**config.mk**
```make
export PLATFORM = ihp-sg13g2
export DESIGN_NAME = fixed_point_divider_flat
export DESIGN_NICKNAME = d
export VERILOG_FILES = /design/src/rtl/fc_fixed_pkg.sv /design/src/rtl/fixed_point_divider_if.sv /design/src/rtl/fixed_div_finalize.sv /design/src/rtl/fixed_point_divider.sv /design/src/flat_wrapper.sv
export SDC_FILE = /design/constraint.sdc
export NUM_CORES = 1
export LEC_CHECK = 0
export ABC_AREA = 1
export BUFFER_PORTS_ARGS = -buffer_cell sg13g2_buf_2
export CAP_MARGIN = 20
export CORE_ASPECT_RATIO = 0.5
export CORE_MARGIN = 25
export CORE_UTILIZATION = 55
export CTS_BUF_LIST = sg13g2_buf_8
export DETAILED_ROUTE_END_ITERATION = 16
export PLACE_DENSITY = 0.79
export SLEW_MARGIN = 20
export SYNTH_ARGS = -nofsm -noshare
export SYNTH_HDL_FRONTEND = slang
export SYNTH_SLANG_ARGS = --single-unit
```
**constraint.sdc**
```tcl
create_clock -name clk -period 1.7 [get_ports clk]
set_input_delay 0.17 -clock clk [delete_from_list [all_inputs] [get_ports clk]]
set_output_delay 0.17 -clock clk [all_outputs]
set_load 0.02 [all_outputs]
```
**src/rtl/fc_fixed_pkg.sv**
```systemverilog
// -----------------------------------------------------------------------------
// fc_fixed_pkg
// Shared definitions for the FC fixed-point datapath.
//   FC_N / FC_FRAC    : Q-format width and fractional bit count (Q5.10)
//   FC_QMAX / FC_QMIN : saturation limits of the 16-bit Q format
//   div_state_t       : control states of the sequential divider
// -----------------------------------------------------------------------------
package fc_fixed_pkg;

   localparam int          FC_N    = 16;
   localparam int          FC_FRAC = 10;
   localparam logic [15:0] FC_QMAX = 16'h7FFF;
   localparam logic [15:0] FC_QMIN = 16'h8000;

   typedef enum logic [1:0] {
      IDLE = 2'd0,
      RUN  = 2'd1,
      FIX  = 2'd2,
      DONE = 2'd3
   } div_state_t;

endpackage : fc_fixed_pkg

```
**src/rtl/fixed_point_divider_if.sv**
```systemverilog
// -----------------------------------------------------------------------------
// fixed_point_divider_if
// Start/finish handshake and operand/result bus of the fixed-point divider.
//   enable      : start request (master -> divider)
//   dividend    : signed Q-format numerator (master -> divider)
//   divisor     : signed Q-format denominator (master -> divider)
//   quotient    : signed Q-format result (divider -> master)
//   finish      : result valid (divider -> master)
//   busy        : division in progress (divider -> master)
//   div_by_zero : result came from a zero divisor (divider -> master)
// -----------------------------------------------------------------------------
interface fixed_point_divider_if #(
   parameter int N = 16
) ();

   logic         enable;
   logic [N-1:0] dividend;
   logic [N-1:0] divisor;
   logic [N-1:0] quotient;
   logic         finish;
   logic         busy;
   logic         div_by_zero;

   modport master (
      output enable, dividend, divisor,
      input  quotient, finish, busy, div_by_zero
   );

   modport slave (
      input  enable, dividend, divisor,
      output quotient, finish, busy, div_by_zero
   );

endinterface : fixed_point_divider_if

```
**src/rtl/fixed_div_finalize.sv**
```systemverilog
// -----------------------------------------------------------------------------
// fixed_div_finalize
// Combinational result stage: optional rounding, sign application and
// saturation of the unsigned quotient magnitude to the signed N-bit Q format.
// Build option: FIXED_DIV_ROUND_EN selects round-half-away-from-zero;
// otherwise the magnitude is truncated (toward zero).
//   mag_i      : unsigned quotient magnitude, N+FRAC bits
//   rem_i      : final partial remainder, N bits
//   den_i      : divisor magnitude, N bits
//   sign_i     : 1 when the result is negative
//   quotient_o : signed, saturated N-bit quotient
// -----------------------------------------------------------------------------
module fixed_div_finalize
   import fc_fixed_pkg::*;
#(
   parameter int N    = FC_N,
   parameter int FRAC = FC_FRAC
) (
   input  logic [N+FRAC-1:0] mag_i,
   input  logic [N-1:0]      rem_i,
   input  logic [N-1:0]      den_i,
   input  logic              sign_i,
   output logic [N-1:0]      quotient_o
);

   localparam int MW = N + FRAC;

   // Largest positive magnitude and largest negative magnitude, one bit wider
   // than the magnitude so a rounding carry is never lost.
   localparam logic [MW:0] POS_LIM_C = (MW+1)'((64'd1 << (N-1)) - 64'd1);
   localparam logic [MW:0] NEG_LIM_C = (MW+1)'(64'd1 << (N-1));
   localparam logic [N-1:0] QMAX_C   = {1'b0, {(N-1){1'b1}}};
   localparam logic [N-1:0] QMIN_C   = {1'b1, {(N-1){1'b0}}};

   logic [MW:0] mag_rnd_s;

`ifdef FIXED_DIV_ROUND_EN
   logic round_up_s;

   // Round half away from zero: bump the magnitude when the leftover is at
   // least half the divisor; the sign is applied afterwards.
   always_comb begin
      round_up_s = ({rem_i, 1'b0} >= {1'b0, den_i});
      mag_rnd_s  = {1'b0, mag_i} + {{MW{1'b0}}, round_up_s};
   end
`else
   logic unused_s;

   // Truncation: the remainder and divisor play no part in the result.
   always_comb begin
      unused_s  = ^{rem_i, den_i};
      mag_rnd_s = {1'b0, mag_i};
   end
`endif

   // Apply sign and clamp to the representable range.
   always_comb begin
      quotient_o = {N{1'b0}};
      if (sign_i) begin
         if (mag_rnd_s > NEG_LIM_C) begin
            quotient_o = QMIN_C;
         end else begin
            quotient_o = ~mag_rnd_s[N-1:0] + {{(N-1){1'b0}}, 1'b1};
         end
      end else begin
         if (mag_rnd_s > POS_LIM_C) begin
            quotient_o = QMAX_C;
         end else begin
            quotient_o = mag_rnd_s[N-1:0];
         end
      end
   end

endmodule : fixed_div_finalize

```
**src/rtl/fixed_point_divider.sv**
```systemverilog
// -----------------------------------------------------------------------------
// fixed_point_divider
// Sequential signed Q-format divider: restoring division on magnitudes, one
// quotient bit per clock, N+FRAC iterations, then one finalize cycle.
// Build option: FIXED_DIV_ROUND_EN enables round-half-away-from-zero in the
// finalize stage (latency unchanged).
//   clk    : rising-edge clock
//   reset  : asynchronous active-low reset
//   div_if : slave side of the divider bus (enable/dividend/divisor in,
//            quotient/finish/busy/div_by_zero out, all outputs registered)
// -----------------------------------------------------------------------------
module fixed_point_divider
   import fc_fixed_pkg::*;
#(
   parameter int N    = FC_N,
   parameter int FRAC = FC_FRAC
) (
   input  logic                  clk,
   input  logic                  reset,
   fixed_point_divider_if.slave  div_if
);

   localparam int MW = N + FRAC;
   localparam int CW = $clog2(MW);
   localparam logic [CW-1:0] LAST_C = CW'(MW - 1);
   localparam logic [N-1:0]  QMAX_C = {1'b0, {(N-1){1'b1}}};
   localparam logic [N-1:0]  QMIN_C = {1'b1, {(N-1){1'b0}}};

   // Two's-complement magnitude; the most negative value maps to 2^(N-1),
   // which still fits as an unsigned N-bit number.
   function automatic logic [N-1:0] mag_of(input logic [N-1:0] v);
      if (v[N-1]) begin
         mag_of = ~v + {{(N-1){1'b0}}, 1'b1};
      end else begin
         mag_of = v;
      end
   endfunction

   div_state_t    state_q, state_d;
   logic [CW-1:0] cnt_q, cnt_d;
   logic [MW-1:0] num_q, num_d;     // numerator bits shift out, quotient bits shift in
   logic [N-1:0]  rem_q, rem_d;
   logic [N-1:0]  den_q, den_d;
   logic          sign_q, sign_d;
   logic          dz_pend_q, dz_pend_d;
   logic [N-1:0]  quot_q, quot_d;
   logic          fin_q, fin_d;
   logic          busy_q, busy_d;
   logic          dbz_q, dbz_d;

   logic [N:0]    shift_s;
   logic [N:0]    diff_s;
   logic          qbit_s;
   logic [N-1:0]  final_s;

   fixed_div_finalize #(
      .N    (N),
      .FRAC (FRAC)
   ) u_finalize (
      .mag_i      (num_q),
      .rem_i      (rem_q),
      .den_i      (den_q),
      .sign_i     (sign_q),
      .quotient_o (final_s)
   );

   // Trial subtraction for one restoring step. The remainder is always below
   // the divisor magnitude, so the shifted value fits in N+1 bits and bit N of
   // the difference is a valid borrow/sign indicator.
   always_comb begin
      shift_s = {rem_q, num_q[MW-1]};
      diff_s  = shift_s - {1'b0, den_q};
      qbit_s  = ~diff_s[N];
   end

   // Next-state and output logic.
   always_comb begin
      state_d   = state_q;
      cnt_d     = cnt_q;
      num_d     = num_q;
      rem_d     = rem_q;
      den_d     = den_q;
      sign_d    = sign_q;
      dz_pend_d = dz_pend_q;
      quot_d    = quot_q;
      fin_d     = fin_q;
      busy_d    = busy_q;
      dbz_d     = dbz_q;
      case (state_q)
         IDLE, DONE: begin
            if (dz_pend_q) begin
               // Second cycle of a zero-divisor start: publish the saturated
               // result. A start request here is not taken so the flagged
               // result is always seen for at least one cycle.
               dz_pend_d = 1'b0;
               fin_d     = 1'b1;
               dbz_d     = 1'b1;
               quot_d    = sign_q ? QMIN_C : QMAX_C;
            end else if (div_if.enable) begin
               fin_d  = 1'b0;
               dbz_d  = 1'b0;
               sign_d = div_if.dividend[N-1] ^ div_if.divisor[N-1];
               num_d  = {mag_of(div_if.dividend), {FRAC{1'b0}}};
               den_d  = mag_of(div_if.divisor);
               rem_d  = {N{1'b0}};
               cnt_d  = {CW{1'b0}};
               if (div_if.divisor == {N{1'b0}}) begin
                  state_d   = DONE;
                  dz_pend_d = 1'b1;
                  busy_d    = 1'b0;
               end else begin
                  state_d = RUN;
                  busy_d  = 1'b1;
               end
            end else begin
               state_d = state_q;
            end
         end
         RUN: begin
            num_d = {num_q[MW-2:0], qbit_s};
            rem_d = qbit_s ? diff_s[N-1:0] : shift_s[N-1:0];
            if (cnt_q == LAST_C) begin
               cnt_d   = {CW{1'b0}};
               state_d = FIX;
            end else begin
               cnt_d = cnt_q + {{(CW-1){1'b0}}, 1'b1};
            end
         end
         FIX: begin
            quot_d  = final_s;
            fin_d   = 1'b1;
            busy_d  = 1'b0;
            state_d = DONE;
         end
         default: begin
            state_d   = IDLE;
            dz_pend_d = 1'b0;
            fin_d     = 1'b0;
            busy_d    = 1'b0;
            dbz_d     = 1'b0;
         end
      endcase
   end

   // State and datapath registers.
   always_ff @(posedge clk or negedge reset) begin
      if (!reset) begin
         state_q   <= IDLE;
         cnt_q     <= {CW{1'b0}};
         num_q     <= {MW{1'b0}};
         rem_q     <= {N{1'b0}};
         den_q     <= {N{1'b0}};
         sign_q    <= 1'b0;
         dz_pend_q <= 1'b0;
         quot_q    <= {N{1'b0}};
         fin_q     <= 1'b0;
         busy_q    <= 1'b0;
         dbz_q     <= 1'b0;
      end else begin
         state_q   <= state_d;
         cnt_q     <= cnt_d;
         num_q     <= num_d;
         rem_q     <= rem_d;
         den_q     <= den_d;
         sign_q    <= sign_d;
         dz_pend_q <= dz_pend_d;
         quot_q    <= quot_d;
         fin_q     <= fin_d;
         busy_q    <= busy_d;
         dbz_q     <= dbz_d;
      end
   end

   assign div_if.quotient    = quot_q;
   assign div_if.finish      = fin_q;
   assign div_if.busy        = busy_q;
   assign div_if.div_by_zero = dbz_q;

endmodule : fixed_point_divider

```
**src/flat_wrapper.sv**
```systemverilog
// flat-port wrapper written by rule: the top's interface ports become plain ports
module fixed_point_divider_flat import fc_fixed_pkg::*;
#(
   parameter int N    = FC_N,
   parameter int FRAC = FC_FRAC
)
  (clk, reset, div_if_enable, div_if_dividend, div_if_divisor, div_if_quotient, div_if_finish, div_if_busy, div_if_div_by_zero);
  fixed_point_divider_if #(.N(N)) div_if_i ();
  input  logic clk;
  input  logic reset;
  input wire logic [$bits(div_if_i.enable)-1:0] div_if_enable;
  input wire logic [$bits(div_if_i.dividend)-1:0] div_if_dividend;
  input wire logic [$bits(div_if_i.divisor)-1:0] div_if_divisor;
  output wire logic [$bits(div_if_i.quotient)-1:0] div_if_quotient;
  output wire logic [$bits(div_if_i.finish)-1:0] div_if_finish;
  output wire logic [$bits(div_if_i.busy)-1:0] div_if_busy;
  output wire logic [$bits(div_if_i.div_by_zero)-1:0] div_if_div_by_zero;
  assign div_if_i.enable = div_if_enable;
  assign div_if_i.dividend = div_if_dividend;
  assign div_if_i.divisor = div_if_divisor;
  assign div_if_quotient = div_if_i.quotient;
  assign div_if_finish = div_if_i.finish;
  assign div_if_busy = div_if_i.busy;
  assign div_if_div_by_zero = div_if_i.div_by_zero;
  fixed_point_divider #(.N(N), .FRAC(FRAC)) u_core (.clk(clk), .reset(reset), .div_if(div_if_i));
endmodule
```
# Yosys cells after proc, flatten, opt, wreduce, memory -nomap -nowiden
# Index checks and enable logic that the tools add are counted.
# Widths: inputs -> output; s select.
[totals] reg_bits=86 inputBits=35 output_inout_bits=19 wordCells=80
[classes] add_sub_neg=5 order_cmp=2 n_eq_ne=9 muxes=34 n_bitwise=6 n_reduce_logical=13
[op_table] cell="$mux 16" n=10
[op_table] cell="$pmux 16 s2" n=2
[op_table] cell="$mux 26" n=2
[op_table] cell="$pmux 26 s2" n=1
[op_table] cell="$add 16x1->16 const B" n=3
[op_table] cell="$not 16->16" n=3
[op_table] cell="$gt 26x15->1 const B" n=1
[op_table] cell="$gt 26x16->1 const B" n=1
[op_table] cell="$sub 17x16->17" n=1
[op_table] cell="$logic_not 16->1" n=1
[op_table] cell="$mux 5" n=3
[op_table] cell="$reduce_and 3->1" n=4
[op_table] cell="$pmux 5 s2" n=1
[op_table] cell="$mux 1" n=8
[op_table] cell="$mux 2" n=4
[op_table] cell="$pmux 2 s3" n=1
[op_table] cell="$reduce_and 2->1" n=3
[op_table] cell="$reduce_bool 2->1" n=3
[op_table] cell="$add 5x1->5 const B" n=1
[op_table] cell="$eq 5x5->1 const B" n=1
[op_table] cell="$eq 2x2->1 const B" n=2
[op_table] cell="$ne 2x1->1 const B" n=2
[op_table] cell="$ne 2x2->1 const B" n=2
[op_table] cell="$pmux 1 s2" n=2
[op_table] cell="other kinds (6)" n=7

# Depth between registers and ports, before layout
# Gate-level depths: netlist of the first run.
[logic_depth] word_depth=6 ltp_mapped=26 ltp_nobuf=25

# Modules after synthesis
# From an unflattened synthesis of the first run, not the netlist that was laid out.
[unflattened] hier_cells=705 hier_area_um2=9702.6
[modules_own_cells] module="fixed_point_divider" instances=1 cells_each=607 area_each_um2=8813.5 seq_area_each_um2=4213.0
[modules_own_cells] module="fixed_div_finalize" instances=1 cells_each=98 area_each_um2=889.1 seq_area_each_um2=0.0

# Worst setup path after synthesis of the first run
# OpenSTA, ideal clock, no wires.
[synth_timing] kind="reg2reg" startpoint="register u_core.num_q[25]" endpoint="register u_core.rem_q[9]" setup_time_ns=0.130 arrival_ns=1.726 required_ns=1.570 slack_ns=-0.156 stages_incl_launch_ff=25 path_buffers=2 period_less_slack_ns=1.856 cell_sequence="dfrbpq_1 > nor2_2 > o21ai_1 > nand2_2 > nand2_2 > nand2_2 > nand2_2 > nand2_2 > nand2_2 > nand3_1 > nand2_2 > nand3_1 > nand2_2 > nand3_1 > nand2_2 > nand2_2 > nand2_2 > nand3_1 > nand3_1 > nand2_2 > buf_8 > buf_16 > nand2_1 > nand3_1 > o21ai_1"
[synth_between] elab_chain_cells=3
[synth_rtl] item="from (decl)" line_no="fixed_point_divider.sv:41" text="logic [MW-1:0] num_q, num_d;"
[synth_rtl] item="from (signal assigned)" line_no="fixed_point_divider.sv:150" text="num_q <= {MW{1'b0}};"
[synth_rtl] item="from (signal assigned)" line_no="fixed_point_divider.sv:162" text="num_q <= num_d;"
[synth_rtl] item="$sub 17x16->17" line_no="fixed_point_divider.sv:72" text="diff_s = shift_s - {1'b0, den_q};"
[synth_rtl] item="$mux 16" line_no="fixed_point_divider.sv:121" text="rem_d = qbit_s ? diff_s[N-1:0] : shift_s[N-1:0];"
[synth_rtl] item="$pmux 16 s2" line_no="fixed_point_divider.sv:89" text="case (state_q)"
[synth_rtl] item="to (signal assigned)" line_no="fixed_point_divider.sv:151" text="rem_q <= {N{1'b0}};"
[synth_rtl] item="to (signal assigned)" line_no="fixed_point_divider.sv:163" text="rem_q <= rem_d;"
[synth_rtl] item="to (decl)" line_no="fixed_point_divider.sv:42" text="logic [N-1:0] rem_q, rem_d;"
# No other way between the ends.
# A chain may end at the register's enable or synchronous reset.

# Final worst setup path of the first run
[layout_timing] startpoint="register u_core.den_q[1]" endpoint="register u_core.rem_q[0]"
[layout_between] elab_chain_cells=3
[layout_rtl] item="from (decl)" line_no="fixed_point_divider.sv:43" text="logic [N-1:0] den_q, den_d;"
[layout_rtl] item="from (signal assigned)" line_no="fixed_point_divider.sv:152" text="den_q <= {N{1'b0}};"
[layout_rtl] item="from (signal assigned)" line_no="fixed_point_divider.sv:164" text="den_q <= den_d;"
[layout_rtl] item="$sub 17x16->17" line_no="fixed_point_divider.sv:72"
[layout_rtl] item="$mux 16" line_no="fixed_point_divider.sv:121"
[layout_rtl] item="$pmux 16 s2" line_no="fixed_point_divider.sv:89"
# No other way between the ends.

==> summary.md, run 1 <==
| Metric | Value |
|---|---|
| Outcome | finished with violations |
| Failing checks | max-fanout violations, negative setup slack |
| WHS | 132 ps |
| DRC violations left | 0 |
| Non-filler cells, final | 946 |
| Worst Hold Path EP | u_core.den_q[0]$_DFFE_PN0P_ |
| Drt initial violations | 508 |
| Initial antenna violation count | 0 |
| FF-to-FF End | u_core.rem_q[0]$_DFFE_PN0P_ |
| Syn. warnings | 1 |
| First-pass GRT wire length | 33.1 mm |
| HP Start | div_if_divisor[0] |
| Crit-path max FO | 6 |
| Fin crit share | 124% |
| Reg-to-reg startpoint | u_core.den_q[1]$_DFFE_PN0P_ |
| Chip height | 143 um |
| GRT Total Usage | 8.32% |
| Critical path required time | 1810 ps |
| CTS Buf Count | 17 |
| Leak | 394 nW |
| Rows | 24 |
| Max cap viols | 0 |
| Total power | 10.9 mW |
| Critical path type | register to register |
| Wl on Metal2 | 10.6 mm |
| RSZ-0062 raised after global routing | true |
| Reg area | 0.00422 mm^2 |
| Max Freq | 474 MHz |
| H-tree Lvls | 4 |
| Nets | 969 |
| WL Metal3 | 8.55 mm |
| Port Buffers | 53 |
| Synth area leaders | dfrbpq_1, nand2_1, o21ai_1 |
| Synth Instances | 696 |
| Area share of the largest cell type after synthesis | 43.9% |
| Max-fanout violation count | 1 |
| Vias in the first global route | 5389 |
| Gpl congestion | 0.488 |
| Yosys top cell by area | dfrbpq_1 |
| Combinational Power Share | 48.9% |
| Yosys cell types | 28 |
| Largest net degree at the start of global routing | 17 |
| Placed cells | 836 |
| Power density over the cells | 918 mW/mm^2 |
| Reg power frac | 39.1% |
| Die width | 237 um |
| Placed inst area | 0.0106 mm^2 |
| Relative slew margins | 82.7% |
| P_int | 6.98 mW |
| Fillers | 781 |
| Slew @ Worst Pin | 433 ps |
| Clock Sinks | 86 |
| Final Hold Viols | 0 |
| Initial core utilization | 56.8% |
| Setup Viol. Count Final | 31 |
| Metal4 WL post-DR | 1.34 mm |
| Drt pass-1 iters | 4 |
| CTS tree | done |
| Startpoint types | register |
| Psw | 3.90 mW |
| Layout Utilization | 70.1% |
| Remaining antenna violation count after routing | 0 |
| Multi-input gate area | 0.00457 mm^2 |
| Register area share after synthesis | 43.9% |
| CTS clk-pin slew, worst paths | 30 ps |
| CP arrival | 2220 ps |
| Final worst setup slack | -411 ps |
| Skew-Pair Late Insertion Delay | 230 ps |
| Post-synthesis cell area | 0.00960 mm^2 |
| Clock tree buffer depth | 2 |
| # hold bufs at CTS | 0 |
| Syn Nets | 731 |
| Wire length per cell | 21.7 um |
| Clock Root Buffer | buf_8 |
| Cells on Worst Hold Path | 3 |
| Layout area overhead | 23.4% |
| Well tap count | 0 |
| Layout cell share with drive strength beyond 1 | 16.6% |
| Switch share | 35.8% |
| Syn Area/Cell | 13.8 um^2 |
| Worst-case clock skew | 4.86 ps |
| Main flop type after synthesis | dfrbpq_1 |
| Setup slack, reg-to-reg | -410 ps |
| Final WL | 20.5 mm |
| FF+latch count, synth | 86 |
| VDD IR max | 0.0198 V |
| Clock power frac | 12.1% |
| DPL Wire Length | 14.7 mm |
| Max Slew Vio Count | 0 |
| Area of the die | 0.0340 mm^2 |
| DR vias/cell | 5.81 |
| FF-to-FF path depth | 26 |
| Final Critical Period | 2110 ps |
| Total number of vias | 5497 |
| N_diodes | 0 |
| Overflow after GRT | 0 |
| Finished Cell Area | 0.0118 mm^2 |
| Core footprint | 0.0169 mm^2 |
| IO Count | 54 |
| Min-delay worst type | primary input to register |
| Worst Setup End Kind | register |
## flip-flops by register name, summed over array words and instances, names as in the netlist
register,flops
u_core.div_if.busy,1
u_core.div_if.finish,1
u_core.state_q,2
u_core.rem_q,16
u_core.den_q,16
u_core.div_if.quotient,16
u_core.div_if.div_by_zero,1
u_core.dz_pend_q,1
u_core.sign_q,1
u_core.cnt_q,5
u_core.num_q,26
## power by group through the flow
stage	Sequential (mW)	Combinational, mW	Clock [mW]
after CTS	4.24	4.93	1.34
after floorplan	4.30	2.90	0
after global routing	4.32	5.89	1.43
final	4.25	5.32	1.31
after global placement	4.25	4.00	0
after detailed placement	4.26	4.14	0
## layout by cell type, fill, tap and decap left out, types with 2 or more instances in the layout
cell / n
nor4_1: 4
xnor2_1: 29
o21ai_1: 74
dfrbpq_2: 5
a22oi_1: 33
nor2b_1: 5
nor2_1: 40
nand2_1: 98
nand3_1: 46
nand4_1: 2
xor2_1: 9
buf_1: 178
nor3_2: 2
nor2_2: 13
a21oi_2: 3
inv_2: 6
dfrbpq_1: 81
nand2_2: 39
buf_8: 23
nand2b_1: 18
nor3_1: 8
nand3b_1: 9
buf_2: 64
a21oi_1: 44
a21o_1: 2
inv_1: 106
## metrics by stage
step | setup WS [ps] | TNS [ps]
3_5_place_dp | -256 | -4230
5_1_grt | -594 | -14070
6_report | -411 | -8710
3_3_place_gp | -148 | -2350
4_1_cts | -229 | -3820
2_1_floorplan | -124 | -2560
## worst max-delay path, cell delays in order (launching register included)
cell and delay [ps]:
dfrbpq_1 180, inv_2 40, nor2_2 40, o21ai_1 160, nand2_2 80, nand2_2 40
nand2_2 40, nand2_2 40, nand2_2 50, nand2_2 40, nand3_1 120, nand2_2 60
nand3_1 120, nand2_2 60, nand3_1 90, nand2_2 60, nand2_2 50, nand2_2 40
nand3_1 140, nand2_2 80, nand2_2 50, nand2_2 80, buf_2 110, nand2_2 60
nand2_2 40, nand3_1 80, nand2_1 50
## cell usage after synthesis, drive strengths merged, types with 9 or more instances
cell / n
buf: 30
inv: 98
xor2: 9
dfrbpq: 86
a22oi: 33
nand3: 46
xnor2: 29
nand3b: 9
o21ai: 74
nor3: 10
nand2: 137
nor2: 53
a21oi: 47
nand2b: 18
## area by class of cell
cell class	count	area share [%]
Timing Repair Buffer	249	17.1
Inverter	98	4.59
Clock buffer	17	3.38
Multi-Input combinational cell	482	38.6
Sequential cell	86	35.6
Clock inverter	14	0.643
## worst max path at each step
stage / endpoint / slack (ps) / start / cells past startpoint
6_report: u_core.rem_q[0]$_DFFE_PN0P_ / -410 / u_core.den_q[1]$_DFFE_PN0P_ / 26
3_5_place_dp: u_core.rem_q[4]$_DFFE_PN0P_ / -260 / u_core.den_q[1]$_DFFE_PN0P_ / 24
4_1_cts: u_core.rem_q[0]$_DFFE_PN0P_ / -230 / u_core.den_q[0]$_DFFE_PN0P_ / 26
5_1_grt: u_core.rem_q[4]$_DFFE_PN0P_ / -590 / u_core.den_q[1]$_DFFE_PN0P_ / 24
3_3_place_gp: u_core.rem_q[10]$_DFFE_PN0P_ / -150 / u_core.den_q[1]$_DFFE_PN0P_ / 24
2_1_floorplan: u_core.rem_q[1]$_DFFE_PN0P_ / -120 / u_core.den_q[0]$_DFFE_PN0P_ / 25
## timing repair
| item | in CTS | in global routing |
|---|---|---|
| endpoints found under the setup margin | 31 | 33 |
| pin swaps | 19 | 19 |
| gates cloned | 0 | 0 |
| setup buffers | 82 | 9 |
| resized for setup | 16 | 15 |
## logic make-up (layout without fill, tap and decap cells)
logic type | count (synthesis) | after routing | share of synthesized area, %
and+or+nand+nor | 288 | 288 | 25.6
AOI/OAI and AO/OA | 156 | 156 | 15.4
buffers and inverters | 128 | 378 | 9.39
DFF | 86 | 86 | 43.9
xor gates and xnor gates | 38 | 38 | 5.75
## routing by layer
layer / GRT usage, % / up-vias / part of all wire (%)
Metal3: 12.5 / 232 / 42
Metal1: - / 2833 / -
Metal5: 0 / - / 0
Metal2: 21.2 / 2432 / 52
Metal4: 0.771 / 0 / 6.6
(Power assumes the default switching activity.)
==> run 2, diff against run 1 <==
--- a/config.mk
+++ b/config.mk
@@ -5,15 +5,16 @@
 export SDC_FILE = /design/constraint.sdc
 export NUM_CORES = 1
 export LEC_CHECK = 0
-export ABC_AREA = 1
+export ABC_AREA = 0
 export BUFFER_PORTS_ARGS = -buffer_cell sg13g2_buf_2
 export CAP_MARGIN = 20
 export CORE_ASPECT_RATIO = 0.5
 export CORE_MARGIN = 25
-export CORE_UTILIZATION = 55
+export CORE_UTILIZATION = 56
 export CTS_BUF_LIST = sg13g2_buf_8
 export DETAILED_ROUTE_END_ITERATION = 16
-export PLACE_DENSITY = 0.79
+export PLACE_DENSITY = 0.8
+export SETUP_SLACK_MARGIN = 0.05
 export SLEW_MARGIN = 20
 export SYNTH_ARGS = -nofsm -noshare
 export SYNTH_HDL_FRONTEND = slang
==> summary.md, run 2 <==
| Metric | Value |
|---|---|
| Outcome | finished with violations (unchanged) |
| Failing checks | max-fanout violations, negative setup slack (unchanged) |
| Crit-path max FO | 8 (was 6) |
| Placed inst area | 0.0116 mm^2 (was 0.0106 mm^2) |
| CP arrival | 1990 ps (was 2220 ps) |
| Overflow after GRT | 0 (unchanged) |
| Max-fanout violation count | 1 (unchanged) |
| Reg-to-reg startpoint | u_core.rem_q[0]$_DFFE_PN0P_ (was u_core.den_q[1]$_DFFE_PN0P_) |
| CTS tree | done (unchanged) |
| Min-delay worst type | primary input to register (unchanged) |
| Cells on Worst Hold Path | 3 (unchanged) |
| DR vias/cell | 6.04 (was 5.81) |
| Total number of vias | 5569 (was 5497) |
| Register area share after synthesis | 40.0% (was 43.9%) |
| RSZ-0062 raised after global routing | true (unchanged) |
| Max cap viols | 0 (unchanged) |
| Layout cell share with drive strength beyond 1 | 14.6% (was 16.6%) |
| Largest register FFs | 26 (unchanged) |
| Nets | 949 (was 969) |
| Metal3 usage | 11.5% (was 12.5%) |
| Commonest non-fill, non-tap cell in the layout | buf_1 (unchanged) |
| Critical path type | register to register (unchanged) |
| Setup slack, reg-to-reg | -200 ps (was -410 ps) |
| Startpoint types | register (unchanged) |
| Synth Instances | 723 (was 696) |
| Initial core utilization | 57.7% (was 56.8%) |
| Layout area overhead | 16.7% (was 23.4%) |
| Post-synth top cells | o21ai_1, dfrbpq_1, a21oi_1 (was nand2_1, inv_1, dfrbpq_1) |
| Critical path required time | 1800 ps (was 1810 ps) |
| Area share of the largest cell type after synthesis | 40.0% (was 43.9%) |
| Syn. warnings | 1 (unchanged) |
| Wl on Metal2 | 11.2 mm (was 10.6 mm) |
| # hold bufs at CTS | 0 (unchanged) |
| Wire length per cell | 22.2 um (was 21.7 um) |
| IO Count | 54 (unchanged) |
| FF-to-FF End | u_core.rem_q[1]$_DFFE_PN0P_ (was u_core.rem_q[0]$_DFFE_PN0P_) |
| Final worst setup slack | -196 ps (was -411 ps) |
| Metal4 WL post-DR | 928 um (was 1.34 mm) |
| Core footprint | 0.0183 mm^2 (was 0.0169 mm^2) |
| Yosys top cell by area | dfrbpq_1 (unchanged) |
| GRT Total Usage | 7.57% (was 8.32%) |
| Leak | 446 nW (was 394 nW) |
| Skew-Pair Late Insertion Delay | 230 ps (about the same) |
| Finished Cell Area | 0.0123 mm^2 (was 0.0118 mm^2) |
| Worst Setup End Kind | register (unchanged) |
| FF+latch count, synth | 86 (unchanged) |
| Main flop type after synthesis | dfrbpq_1 (unchanged) |
| DRC violations left | 0 (unchanged) |
| GR Util Metal2 | 19.5% (was 21.2%) |
| Gpl congestion | 0.460 (was 0.488) |
| Commonest cells after routing, fill and taps aside | buf_1, o21ai_1, dfrbpq_1, buf_2, a21oi_1 (was buf_1, inv_1, nand2_1, dfrbpq_1, o21ai_1) |
| Drt pass-1 iters | 4 (unchanged) |
| Fillers | 914 (was 781) |
| Clock Sinks | 86 (unchanged) |
| Max Freq | 527 MHz (was 474 MHz) |
| Layout Utilization | 67.3% (was 70.1%) |
| Top reg by flops | u_core.num_q (unchanged) |
| Final Hold Viols | 0 (unchanged) |
| FF-to-FF path depth | 13 (was 26) |
| Yosys cell types | 40 (was 28) |
| Relative slew margins | 87.0% (was 82.7%) |
| Setup Viol. Count Final | 17 (was 31) |
| Final Critical Period | 1900 ps (was 2110 ps) |
| Clock tree buffer depth | 2 (unchanged) |
| Well tap count | 0 (unchanged) |
| Largest net degree at the start of global routing | 17 (unchanged) |
| Die width | 244 um (was 237 um) |
| Syn Nets | 758 (was 731) |
| Remaining antenna violation count after routing | 0 (unchanged) |
| WL Metal3 | 8.31 mm (was 8.55 mm) |
| Reg area | 0.00422 mm^2 (about the same) |
| Post-synthesis cell area | 0.0105 mm^2 (was 0.00960 mm^2) |
| Drt initial violations | 394 (was 508) |
| Syn Area/Cell | 14.6 um^2 (was 13.8 um^2) |
| Synth area leaders | dfrbpq_1, o21ai_1, xnor2_1 (was dfrbpq_1, nand2_1, o21ai_1) |
| CTS Buf Count | 17 (unchanged) |
| GRT Max-Usage Layer | Metal2 (unchanged) |
| Count leader, synth | o21ai_1 (was nand2_1) |
| N_diodes | 0 (unchanged) |
| Power density over the cells | 829 mW/mm^2 (was 918 mW/mm^2) |
| Port Buffers | 53 (unchanged) |
| Clock Root Buffer | buf_8 (unchanged) |
| Max Slew Vio Count | 0 (unchanged) |
| Worst Hold Path EP | u_core.den_q[13]$_DFFE_PN0P_ (was u_core.den_q[0]$_DFFE_PN0P_) |
| Worst-case clock skew | 4.51 ps (was 4.86 ps) |
| Initial antenna violation count | 0 (unchanged) |
| Fin crit share | 112% (was 124%) |
| First-pass GRT wire length | 32.8 mm (was 33.1 mm) |
| Metal4 usage | 0.0851% (was 0.771%) |
| Rows | 25 (was 24) |
| CTS clk-pin slew, worst paths | 30 ps (about the same) |
| VDD IR max | 0.0143 V (was 0.0198 V) |
| Vias in the first global route | 5419 (was 5389) |
| Chip height | 147 um (was 143 um) |
| Area of the die | 0.0359 mm^2 (was 0.0340 mm^2) |
| Slew @ Worst Pin | 326 ps (was 433 ps) |
| HP Start | div_if_divisor[13] (was div_if_divisor[0]) |
| Final WL | 20.5 mm (about the same) |
| H-tree Lvls | 4 (unchanged) |
| DPL Wire Length | 15.9 mm (was 14.7 mm) |
| Multi-input gate area | 0.00557 mm^2 (was 0.00457 mm^2) |
## run 2: cell types whose count changed in the layout (fill, tap and decap cells not counted), sizes merged, moves of 10 or more
cell,previous run,this run
a21oi,47,62
xor2,9,21
nand2,137,60
a22oi,33,14
xnor2,29,39
buf,266,241
inv,112,51
nor4,4,18
o21ai,74,97
nor2b,5,26
nor3,10,22
## run 2: what timing repair did
item                       4_1_cts  5_1_grt
gates resized for setup          8        9
setup buffers                    8       14
cloned                           0        0
pin swaps                       35       25
setup endpoints to repair       17       29
## run 2: stage by stage
step                      hold WS (ps)  setup WS, ps  TNS [ps]  std cells  total power [mW]
after floorplan                    267         -9.36     -19.9        723              7.43
after global placement             285          -184     -2310        875              8.52
after detailed placement           291          -256     -3640        875              8.69
after CTS                          158          -201     -2580        909              10.1
after global routing               166          -343     -4460        922              10.9
final                              166          -196     -2690        922              10.2
## run 2: how the worst max path moves through the flow
| stage | start | endpoint | slack, ps | depth (start not counted) |
|---|---|---|---|---|
| CTS | u_core.den_q[11]$_DFFE_PN0P_ | u_core.rem_q[7]$_DFFE_PN0P_ | -200 | 12 |
| global route | u_core.rem_q[0]$_DFFE_PN0P_ | u_core.rem_q[0]$_DFFE_PN0P_ | -340 | 13 |
| detailed placement | u_core.rem_q[0]$_DFFE_PN0P_ | u_core.rem_q[2]$_DFFE_PN0P_ | -260 | 12 |
| finish | u_core.rem_q[0]$_DFFE_PN0P_ | u_core.rem_q[1]$_DFFE_PN0P_ | -200 | 13 |
| floorplan | u_core.rem_q[3]$_DFFE_PN0P_ | u_core.rem_q[7]$_DFFE_PN0P_ | -9 | 13 |
| global placement | u_core.rem_q[0]$_DFFE_PN0P_ | u_core.rem_q[0]$_DFFE_PN0P_ | -180 | 12 |
## run 2: per-layer routing
layer | part of all wire, % | up-vias
Metal1 | - | 2948
Metal2 | 55 | 2472
Metal3 | 41 | 146
Metal4 | 4.5 | 3
Metal5 | 0.26 | -
## run 2: area by class of cell
cell class                 count  share of cell area (%)
sequential                    86                    34.3
inverter                      41                    1.83
clock inverter                10                   0.443
timing repair buffer         224                    14.9
multi-input combinational    544                    45.3
clock buffer                  17                    3.26
## run 2: cells by family after synthesis
group	count (synthesis)	share of synthesized area (%)
flops	86	40.0
compound gates	184	16.6
mux	5	0.861
buf+inv	93	7.88
simple gates	295	26.4
xor+xnor	60	8.26
## run 2: report_power, final
part,internal [mW],switching (mW),total (mW)
logic,2.06,2.61,4.66
clock network,0.746,0.541,1.29
registers,3.85,0.391,4.24
total,6.65,3.54,10.2
## run 2: critical path, cell delays in order, from the launching register on
cell and delay (ps):
dfrbpq_2 200, nor2b_2 90, a221oi_1 190, and3_1 180, o21ai_1 70, buf_2 100, a22oi_1 120, buf_2 120
a22oi_1 100, or2_1 160, buf_8 110, nor4_2 140, xnor2_1 90, o21ai_1 100
